[config.mk]
export PLATFORM = asap7
export DESIGN_NAME = cdc_handshake_tx
export DESIGN_NICKNAME = d
export VERILOG_FILES = /design/src/rtl/cdc_pkg.sv /design/src/rtl/sync_bit_ar.sv /design/src/rtl/cdc_handshake_tx.sv
export SDC_FILE = /design/constraint.sdc
export NUM_CORES = 1
export LEC_CHECK = 0
export ABC_AREA = 1
export ABC_CLOCK_PERIOD_IN_PS = 300
export BUFFER_PORTS_ARGS = -buffer_cell BUFx2_ASAP7_75t_R
export CAP_MARGIN = 20
export CORE_MARGIN = 3
export CORE_UTILIZATION = 50
export CORNER = WC
export CTS_CLUSTER_DIAMETER = 40
export DETAILED_ROUTE_END_ITERATION = 7
export MAX_ROUTING_LAYER = M5
export PLACE_DENSITY = 0.76
export REMOVE_ABC_BUFFERS = 1
export SLEW_MARGIN = 20
export SYNTH_ARGS = -nofsm -noshare
export SYNTH_HDL_FRONTEND = slang
export SYNTH_SLANG_ARGS = --single-unit
[constraint.sdc]
# times in ps, capacitances in fF
create_clock -name clk -period 300 [get_ports clk]
set_input_delay 15 -clock clk [delete_from_list [all_inputs] [get_ports clk]]
set_output_delay 15 -clock clk [all_outputs]
set_load 2 [all_outputs]
[src/rtl/cdc_pkg.sv]
// Shared types for the req/ack clock-domain-crossing handshake blocks.
package cdc_pkg;

    typedef enum logic [1:0] {
        IDLE        = 2'd0,
        WAIT_ACK_HI = 2'd1,
        WAIT_ACK_LO = 2'd2
    } tx_state_t;

    // Width able to hold 0..timeout; a disabled timeout still gets a 1-bit counter.
    function automatic int timeout_cnt_width(input int timeout);
        return (timeout < 1) ? 1 : $clog2(timeout + 1);
    endfunction

endpackage

[src/rtl/sync_bit_ar.sv]
// Two-flop single-bit synchronizer with asynchronous active-low reset.
module sync_bit_ar (
    input  logic clk,
    input  logic resetn,
    input  logic d,
    output logic q
);

    logic meta;

    always_ff @(posedge clk or negedge resetn) begin
        if (!resetn) begin
            meta <= 1'b0;
            q    <= 1'b0;
        end else begin
            meta <= d;
            q    <= meta;
        end
    end

endmodule

[src/rtl/cdc_handshake_tx.sv]
// Sending end of a four-phase req/ack crossing out of the clk domain.
//   state       | meaning
//   IDLE        | no transfer in flight, word accepted when ack_s is low
//   WAIT_ACK_HI | req high, waiting for the far side to acknowledge
//   WAIT_ACK_LO | req dropped, waiting for ack to return low
module cdc_handshake_tx
    import cdc_pkg::*;
#(
    parameter int SIZE    = 8,
    parameter int TIMEOUT = 1024
) (
    input  logic            clk,
    input  logic            resetn,
    input  logic [SIZE-1:0] in_data,
    input  logic            in_valid,
    output logic            in_ready,
    output logic            req,
    output logic [SIZE-1:0] data_out,
    input  logic            ack,
    output logic            done,
    output logic            err
);

    localparam int            CW     = timeout_cnt_width(TIMEOUT);
    localparam logic [CW-1:0] TO_MAX = CW'(TIMEOUT);

    tx_state_t     state, state_nxt;
    logic          ack_s;
    logic          accept;
    logic          in_wait;
    logic          state_chg;
    logic [1:0]    warm_cnt;
    logic          warm_done;
    logic [CW-1:0] to_cnt;
    logic [CW-1:0] to_cnt_inc;

    sync_bit_ar u_ack_sync (
        .clk    (clk),
        .resetn (resetn),
        .d      (ack),
        .q      (ack_s)
    );

    // ack_s reads 0 straight out of reset even if the far side still holds ack;
    // hold off readiness until the synchronizer has refilled.
    always_ff @(posedge clk or negedge resetn) begin
        if (!resetn) begin
            warm_cnt <= 2'd2;
        end else if (!warm_done) begin
            warm_cnt <= warm_cnt - 2'd1;
        end
    end

    assign warm_done = (warm_cnt == 2'd0);
    assign accept    = in_valid && in_ready;

    always_ff @(posedge clk or negedge resetn) begin
        if (!resetn) begin
            state <= IDLE;
        end else begin
            state <= state_nxt;
        end
    end

    always_comb begin
        state_nxt = state;
        case (state)
            IDLE: begin
                if (accept) state_nxt = WAIT_ACK_HI;
            end
            WAIT_ACK_HI: begin
                if (ack_s) state_nxt = WAIT_ACK_LO;
            end
            WAIT_ACK_LO: begin
                if (accept)      state_nxt = WAIT_ACK_HI;
                else if (!ack_s) state_nxt = IDLE;
            end
            default: state_nxt = IDLE;
        endcase
    end

    // The completion cycle of WAIT_ACK_LO already accepts the next word,
    // which gives the 6-cycle minimum period.
    always_comb begin
        in_ready = 1'b0;
        done     = 1'b0;
        case (state)
            IDLE: begin
                in_ready = warm_done && !ack_s;
            end
            WAIT_ACK_LO: begin
                in_ready = !ack_s;
                done     = !ack_s;
            end
            default: begin
                in_ready = 1'b0;
                done     = 1'b0;
            end
        endcase
    end

    always_ff @(posedge clk or negedge resetn) begin
        if (!resetn) begin
            req      <= 1'b0;
            data_out <= '0;
        end else if (accept) begin
            req      <= 1'b1;
            data_out <= in_data;
        end else if (state == WAIT_ACK_HI && ack_s) begin
            req      <= 1'b0;
        end
    end

    assign in_wait    = (state != IDLE);
    assign state_chg  = (state_nxt != state);
    assign to_cnt_inc = to_cnt + CW'(1);

    always_ff @(posedge clk or negedge resetn) begin
        if (!resetn) begin
            to_cnt <= '0;
            err    <= 1'b0;
        end else begin
            if (state_chg || !in_wait) begin
                to_cnt <= '0;
            end else if (to_cnt != TO_MAX) begin
                to_cnt <= to_cnt_inc;
            end
            if (TIMEOUT != 0 && in_wait && !state_chg && to_cnt_inc == TO_MAX) begin
                err <= 1'b1;
            end
        end
    end

endmodule

# Word-level counts from Yosys, hierarchy flattened
# Cells that the tools add are included.
# totals
input_bits	12
out_inout_bits	12
register_bits	27
wordCells	40
# classes
n_mux	11
n_reduce_logical	14
eq_ne	5
addsub	2
# ops
operator	n
2-to-1 mux 11 bit	2
adder 11 x 1 -> 11 bit (second input constant)	1
== test 11 bit (second input constant)	1
inequality test 11 bit (second input constant)	1
2-to-1 mux 2 bit	4
one-hot mux 2 bit (3 select lines)	1
nonzero test 2 bit	3
logical AND 1 bit	5
logical NOT 2 bit	2
logical NOT 1 bit	3
2-to-1 mux 1 bit	3
== test 2 x 1 -> 1 bit (second input constant)	1
== test 2 bit (second input constant)	1
inequality test 2 bit	1
one-hot mux 1 bit (2 select lines)	1
subtractor 2 x 1 -> 2 bit (second input constant)	1
logical OR 1 bit	1

# Longest topological paths before layout
# Gate-level depths: netlist of run 1.
# depth
ltp_word	10
depth_mapped	7
depth_no_buf	6

# By module
# Synthesis of run 1 repeated with hierarchy kept, for this count alone.
# hier_totals
cells_unflattened	144
area_unflattened_um2	20.572
# by_module_without_submodules
module	seq_area_each_um2	n_inst	area_each_um2	cells_per_inst
cdc_handshake_tx	9.477	1	19.625	139
sync_bit_ar	0.758	1	0.948	5

# Worst setup path after synthesis of run 1
# Ideal clock, no wire load.
# synth_path
path_kind	reg-to-reg
start	register to_cnt[0]
end	register to_cnt[6]
stages_incl_launch_ff	6
slack_ps	-17.3
required_time_ps	264.6
arrival_ps	281.9
n_path_buf	0
setup_ps	35.4
synth_period_minus_slack_ps	317.3
cell_sequence	DFFASRHQNx1 NOR2x2 NAND2x2 NOR2x1 NAND2x1 AND3x1
# synth_between
elab_chain_cells	3
word_cells_on_any_way	5
cone_classes	add/sub: 1; eq/ne: 1; mux: 2; reduce/logical: 1
# synth_lines
item	line	rtl
start, declared	cdc_handshake_tx.sv:34	logic [CW-1:0] to_cnt;
start signal, assigned	cdc_handshake_tx.sv:126	to_cnt <= to_cnt_inc;
adder 11 x 1 -> 11 bit	cdc_handshake_tx.sv:116	assign to_cnt_inc = to_cnt + CW'(1);
2-to-1 mux 11 bit	cdc_handshake_tx.sv:125	end else if (to_cnt != TO_MAX) begin
2-to-1 mux 11 bit	cdc_handshake_tx.sv:123	if (state_chg || !in_wait) begin
# Parallel ways exist; a longest one is shown, timed or not. The select of a mux whose other input is x is not followed.
# A chain may end at the register's enable or synchronous reset.

# Final worst setup path of run 1
# layout_path
start	register u_ack_sync.q
end	register data_out[0]
# layout_between
elab_chain_cells	4
# layout_lines
item	line	rtl
start, declared	sync_bit_ar.sv:6	output logic q
start signal, assigned	sync_bit_ar.sv:17	q <= meta;
logical NOT 1 bit *	cdc_handshake_tx.sv:89, cdc_handshake_tx.sv:92	
logical AND 1 bit	cdc_handshake_tx.sv:89	in_ready = warm_done && !ack_s;
one-hot mux 1 bit (2 select lines) *	cdc_handshake_tx.sv:87	case (state)
logical AND 1 bit *	cdc_handshake_tx.sv:55	assign accept = in_valid && in_ready;
end signal, assigned	cdc_handshake_tx.sv:108	data_out <= in_data;
end, declared	cdc_handshake_tx.sv:18	output logic [SIZE-1:0] data_out,
# Every way passes the cells marked *; elsewhere a longest branch is shown, timed or not.

==> metrics, run 1 <==
final setup margin -36.5 ps; slowest CP cell DFFASRHQNx1; Worst EP required 347 ps; hold crit path type in2reg; # diodes 0; H-tree levels 1; hold depth 4; GRT Util Overall 4.60%; worst-path cell chain BUFx3 -> NAND2x2 -> INVx2 -> OAI21x1 -> BUFx2 -> NOR2x2 -> BUFx6f -> OAI21x1; Port Buffers 23; final setup fails 25; Synth area leader DFFASRHQNx1; Final Hold Fails 0; Final HPWL DP 317 um; Clock Tree Root BUFx2; GRT overflow 0; Finished Layout Cells 294; post-synthesis compound-gate area fraction 12.3%; commonest register cell after synthesis DFFASRHQNx1; vias between 1500 and 2000; RR Endpoint data_out[0]; relative slew slack 45.7%; most frequent cell after synthesis DFFASRHQNx1; M4 WL post-DR ~26 um; violated checks setup timing; Synth top cells by count 27 x DFFASRHQNx1, 24 x INVx1, 18 x NAND2x1; wire length per cell 1.50 um; Max Fclk slightly below 3000 MHz; skew final 9.18 ps; Post-Layout Inst Area around 30 sq um; Max Cap Viol 0; Worst Max-Slew Pin Slew 174 ps; fin crit period 337 ps; outcome finished with violations; Critical Path Fanout Max 5; die height 12.4 um; Unique masters post-synth 25; WHS Endpoint u_ack_sync.meta; CP Capture Type register; pwr dens 5760 nW/um^2; Fill cells 162; Top Ports 24; wire length on M2 around 180 um; post-synth top area share 50.2%; die area 153 sq um; Clock Sink Count 27; most used cell, CP OAI21x1; post-synthesis async set-or-reset flop share 100%; die width 12.4 um; Seq/Total Area, Yosys 50.2%; Clock transition at path regs ~64 ps; Syn Area/Cell approximately 0.15 sq um; placed instance area 26.3 sq um; final WL 441 um; Adder-Cell Fraction of Synth Area 0%; Yosys reg bits 27; Final ANT Viol Nets 0; dpl cells 253; simple logic cell fraction of the synthesized area between 20% and 30%; clock buffer depth 2; fraction of layout cells with a size suffix above 1 between 40% and 50%; core area ~38 sq um; first-pass GRT wire length roughly 700 um; Via-to-Cell Ratio 5.23; total CTS buffers 3; Top delay family on crit path buffers and inverters; routability cong. 0.543; CP startpoint kind register; largest net degree at the start of global routing 27; Hold Crit Start ack; Max VDD drop between 3 and 4 mV; Cell Rows 22; mapped cell area 20.4 sq um; largest family of logic cells by synthesized area simple AND/OR/NAND/NOR gates; DRC errors left 0; final-report max-slew violation count 0; fin crit share 112%; Final nets 263; TritonCTS clock tree built; flop-to-flop setup slack -37 ps; Area growth syn-to-layout 45.6%; vias in the first global route around 1500; Starting Density about 54%; initial DRC count 23; Mapped Cells 135; crit path buf inv count 4; xor/xnor share of the synthesized area 0%; Static Leak between 0.3 and 0.4 uW; synth top area cells DFFASRHQNx1 50%, NAND2x1 7.7%, OAI21x1 7.4%; slowest stage delay, CP roughly 110 ps; Synth Warn # 1; unrepaired setup endpoints after global routing true; worst-case reg-to-reg path depth 8; critical path type reg2reg; arrival time worst endpoint 384 ps; DRT Pass-1 Iters 4; DR WL M3 226 um; later-pin clock latency in the skew report 76 ps; RR Startpoint u_ack_sync.q
[metrics by stage]
step / setup WS [ps] / power [uW] / hold slack (ps) / utilization (%) / setup TNS [ps]
floorplan: -42.8 / 99.3 / -27.8 / - / -506
global placement: -7.29 / 120 / 22.0 / 70.0 / -34.6
detailed placement: -10.2 / 121 / 22.0 / 70.0 / -99.8
CTS: -32.5 / 171 / 4.43 / 78.0 / -535
global route: -45.7 / 178 / -0.157 / 79.1 / -877
finish: -36.5 / 171 / 6.82 / 79.1 / -630
[sequential cells by signal, summed over array words and instances, names as in the netlist]
| name | flops |
|---|---|
| u_ack_sync.meta | 1 |
| err | 1 |
| data_out | 8 |
| state | 2 |
| to_cnt | 11 |
| req | 1 |
| u_ack_sync.q | 1 |
| warm_cnt | 2 |
[worst min-delay path, cell delays in order]
cell and delay, ps:
BUFx2 23, BUFx2 26, BUFx2 26, BUFx2 26
[cell usage in the layout (no fill, tap or decap), types with 2 or more instances in the layout]
| cell type | Yosys | layout |
|---|---|---|
| BUFx2 | 1 | 79 |
| DFFASRHQNx1 | 27 | 27 |
| TIEHIx1 | 1 | 27 |
| INVx1 | 24 | 24 |
| NAND2x1 | 18 | 15 |
| OAI21x1 | 13 | 13 |
| NOR2x1 | 12 | 12 |
| BUFx3 | 0 | 9 |
| NAND2x2 | 4 | 7 |
| AND3x1 | 7 | 7 |
| AOI21x1 | 5 | 5 |
| NOR2x2 | 4 | 4 |
| INVx2 | 3 | 3 |
| BUFx6f | 1 | 3 |
| AO21x1 | 2 | 2 |
| NOR3x1 | 2 | 2 |
| AND4x1 | 2 | 2 |
[metal layers]
| metal | vias to the layer above | part of all wire, % | track usage [%] |
|---|---|---|---|
| M1 | 612 | - | - |
| M4 | 13 | 5.9 | 1.02 |
| M2 | 843 | 40 | 7.47 |
| M6 | 0 | 0 | - |
| M7 | - | 0 | - |
| M3 | 69 | 51 | 7.60 |
| M5 | 0 | 2.5 | 0.904 |
[how the worst max path moves through the flow]
| stage | to | cells after the start | from | slack (ps) |
|---|---|---|---|---|
| after floorplan | to_cnt[7] | 5 | state[0] | -43 |
| after global placement | to_cnt[9] | 6 | state[1] | -7 |
| after detailed placement | data_out[0] | 8 | u_ack_sync.q | -10 |
| after CTS | in_ready | 6 | u_ack_sync.q | -33 |
| after global routing | in_ready | 6 | u_ack_sync.q | -46 |
| final | data_out[0] | 8 | u_ack_sync.q | -37 |
[final cells by class]
| class | count | area, sq um | area share (%) |
|---|---|---|---|
| timing repair buffer | 88 | 6.77 | 22.8 |
| tie | 27 | 1.18 | 3.98 |
| sequential | 27 | 10.2 | 34.5 |
| inverter | 28 | 1.33 | 4.47 |
| multi-input combinational | 76 | 8.47 | 28.5 |
| tap | 44 | 1.28 | 4.32 |
| clock buffer | 4 | 0.423 | 1.42 |
[power by group]
| part | switching (uW) | leakage (uW) | internal (uW) |
|---|---|---|---|
| Clock | 23.9 | 0.00707 | 19.1 |
| Sequential | 6.18 | 0.0557 | 66.5 |
| Combinational | 28.9 | 0.238 | 26.2 |
[cells by family (layout without fill, tap and decap cells)]
group | after synthesis | after routing
AO/OA/AOI/OAI | 21 | 21
buffers and inverters | 31 | 120
flip-flops | 27 | 27
other | 1 | 27
AND/OR/NAND/NOR | 55 | 55
[repair_timing]
item	4_1_cts	5_1_grt
resized for setup	4	4
gates cloned	0	1
pin swaps	1	0
hold buffers	27	0
setup endpoints to repair	23	25
setup buffers	7	2
hold endpoints to repair	37	0
Power figures use the tool's default switching activity.
==> run 2: changes to the inputs <==
--- a/config.mk
+++ b/config.mk
@@ -21,3 +21,4 @@
 export SYNTH_ARGS = -nofsm -noshare
 export SYNTH_HDL_FRONTEND = slang
 export SYNTH_SLANG_ARGS = --single-unit
+export TNS_END_PERCENT = 20
==> metrics, run 2 (synthesis results as in run 1) <==
initial DRC count 48 (+110%); CP Capture Type register; Static Leak 0.298 uW (-0.72%); Final Hold Fails 0 (unchanged); Final ANT Viol Nets 0 (unchanged); final-report max-slew violation count 0 (unchanged); fin crit period 339 ps (+2.00 ps); Finished Layout Cells 292 (-0.68%); Setup crit start u_ack_sync.q; wire length per cell 1.48 um (-1.4%); Cell Rows 22 (unchanged); Clock Sink Count 27 (unchanged); relative slew slack 46.6% (+0.88 points); critical path type reg2reg; arrival time worst endpoint 385 ps (+2 ps); largest net degree at the start of global routing 27 (unchanged); H-tree levels 1 (unchanged); Max VDD drop 3.39 mV (+8.5%); routability cong. 0.543 (unchanged); vias in the first global route 1483 (+0.47%); violated checks setup timing; Final HPWL DP 317 um (unchanged); Clock transition at path regs 69 ps (+5 ps); final WL 432 um (-2.0%); first-pass GRT wire length 694 um (-0.72%); dpl cells 253 (unchanged); DRC errors left 0 (unchanged); Via-to-Cell Ratio 5.23 (about the same); fraction of layout cells with a size suffix above 1 43.5% (-1.3 points); die area 153 sq um (unchanged); Hold Crit Start in_data[7]; fin crit share 113% (+0.67 points); die width 12.4 um (unchanged); outcome finished with violations; Worst Max-Slew Pin Slew 171 ps (-2.82 ps); most frequent cells in the layout 77 x BUFx2, 27 x DFFASRHQNx1, 27 x TIEHIx1; TritonCTS clock tree built; largest register by flop count to_cnt; Worst EP required 347 ps (about the same); Critical Path Fanout Max 5 (unchanged); core area 37.5 sq um (unchanged); RR Startpoint u_ack_sync.q; setup TNS -627 ps (+3.10 ps); Largest register FFs 11 (unchanged); pwr dens 5790 nW/um^2 (+0.47%); vias 1527 (-0.65%); Final nets 261 (-0.76%); Top Ports 24 (unchanged); GRT Util Overall 4.56% (-0.041 points); # diodes 0 (unchanged); Fill cells 171 (+5.6%); Largest regs to_cnt x11, data_out x8; skew final 8.38 ps (-0.800 ps); Starting Density 54.3% (unchanged); die height 12.4 um (unchanged); CP startpoint kind register; Area growth syn-to-layout 44.6%; clock buffer depth 2 (unchanged); GRT overflow 0 (unchanged); most common cell after layout, fill and taps aside BUFx2; hold crit path type in2reg; DRT Pass-1 Iters 3 (-1); final setup margin -38.5 ps (-2.00 ps); later-pin clock latency in the skew report 77 ps (about the same); Clock Tree Root BUFx2; Port Buffers 23 (unchanged); Max Cap Viol 0 (unchanged); Max Fclk 2950 MHz (-0.59%); total CTS buffers 3 (unchanged); unrepaired setup endpoints after global routing true; final setup fails 24 (-4.0%)
## run 2: cell types whose count changed in the layout (fill, tap and decap cells not counted)
cell     before  now
BUFx2        79   77
BUFx3         9    8
BUFx6f        3    4
NAND2x1      15   17
NAND2x2       7    5
## run 2: final timing paths
check	endpoint	slack (ps)	cells after the start
max in group asynchronous	state[0]	178	6
min	data_out[7]	8	5
max reg2reg	data_out[0]	-39	8
min in group asynchronous	warm_cnt[1]	23	6
min reg2reg	u_ack_sync.q	66	1
max	data_out[0]	-39	8
## run 2: worst max-delay path, stage by stage, from the launching register on
cell and delay [ps]:
DFFASRHQNx1 106, BUFx3 40, NAND2x2 18, INVx2 13, OAI21x1 13, BUFx2 36, NOR2x2 24, BUFx6f 38
OAI21x1 22
## run 2: cell type report
class                           instances  area, sq um  share of cell area (%)
Tie cell                               27         1.18                    4.01
Inverter                               28         1.33                    4.50
Sequential cell                        27         10.2                    34.7
Clock buffer                            4        0.423                    1.43
Tap cell                               44         1.28                    4.35
Timing Repair Buffer                   86         6.68                    22.7
Multi-Input combinational cell         76         8.35                    28.3
## run 2: per-stage QoR
stage / instance area, sq um / utilization [%] / total power [uW] / setup slack [ps] / hold slack [ps]
6_report: 29.5 / 78.6 / 171 / -38.5 / 8.42
4_1_cts: 29.2 / 77.7 / 170 / -32.5 / 4.43
2_1_floorplan: 21.0 / - / 99.3 / -42.8 / -27.8
5_1_grt: 29.5 / 78.6 / 178 / -49.3 / 1.68
3_3_place_gp: 26.3 / 70.0 / 120 / -7.29 / 22.0
3_5_place_dp: 26.3 / 70.0 / 121 / -10.2 / 22.0
## run 2: layer usage
metal | global-route usage [%] | up-vias | routed length [um]
M7 | - | - | 0
M6 | - | 0 | 0
M5 | 1.04 | 0 | 12
M4 | 1.18 | 13 | 29
M3 | 7.24 | 68 | 219
M2 | 7.47 | 838 | 169
M1 | - | 608 | -
## run 2: repair_timing
| action | in CTS | in global routing |
|---|---|---|
| endpoints found under the setup margin | 23 | 25 |
| pin swaps | 3 | 1 |
| gates cloned | 0 | 1 |
| gates resized for setup | 3 | 4 |
| setup buffers | 6 | 0 |
| hold endpoints to repair | 37 | 1 |
| hold buffers | 27 | 1 |
## run 2: power breakdown
group          internal [uW]  leakage [uW]  switching, uW
clock network           19.1       0.00707           24.3
registers               66.5        0.0557           5.91
logic                   26.1         0.236           28.5
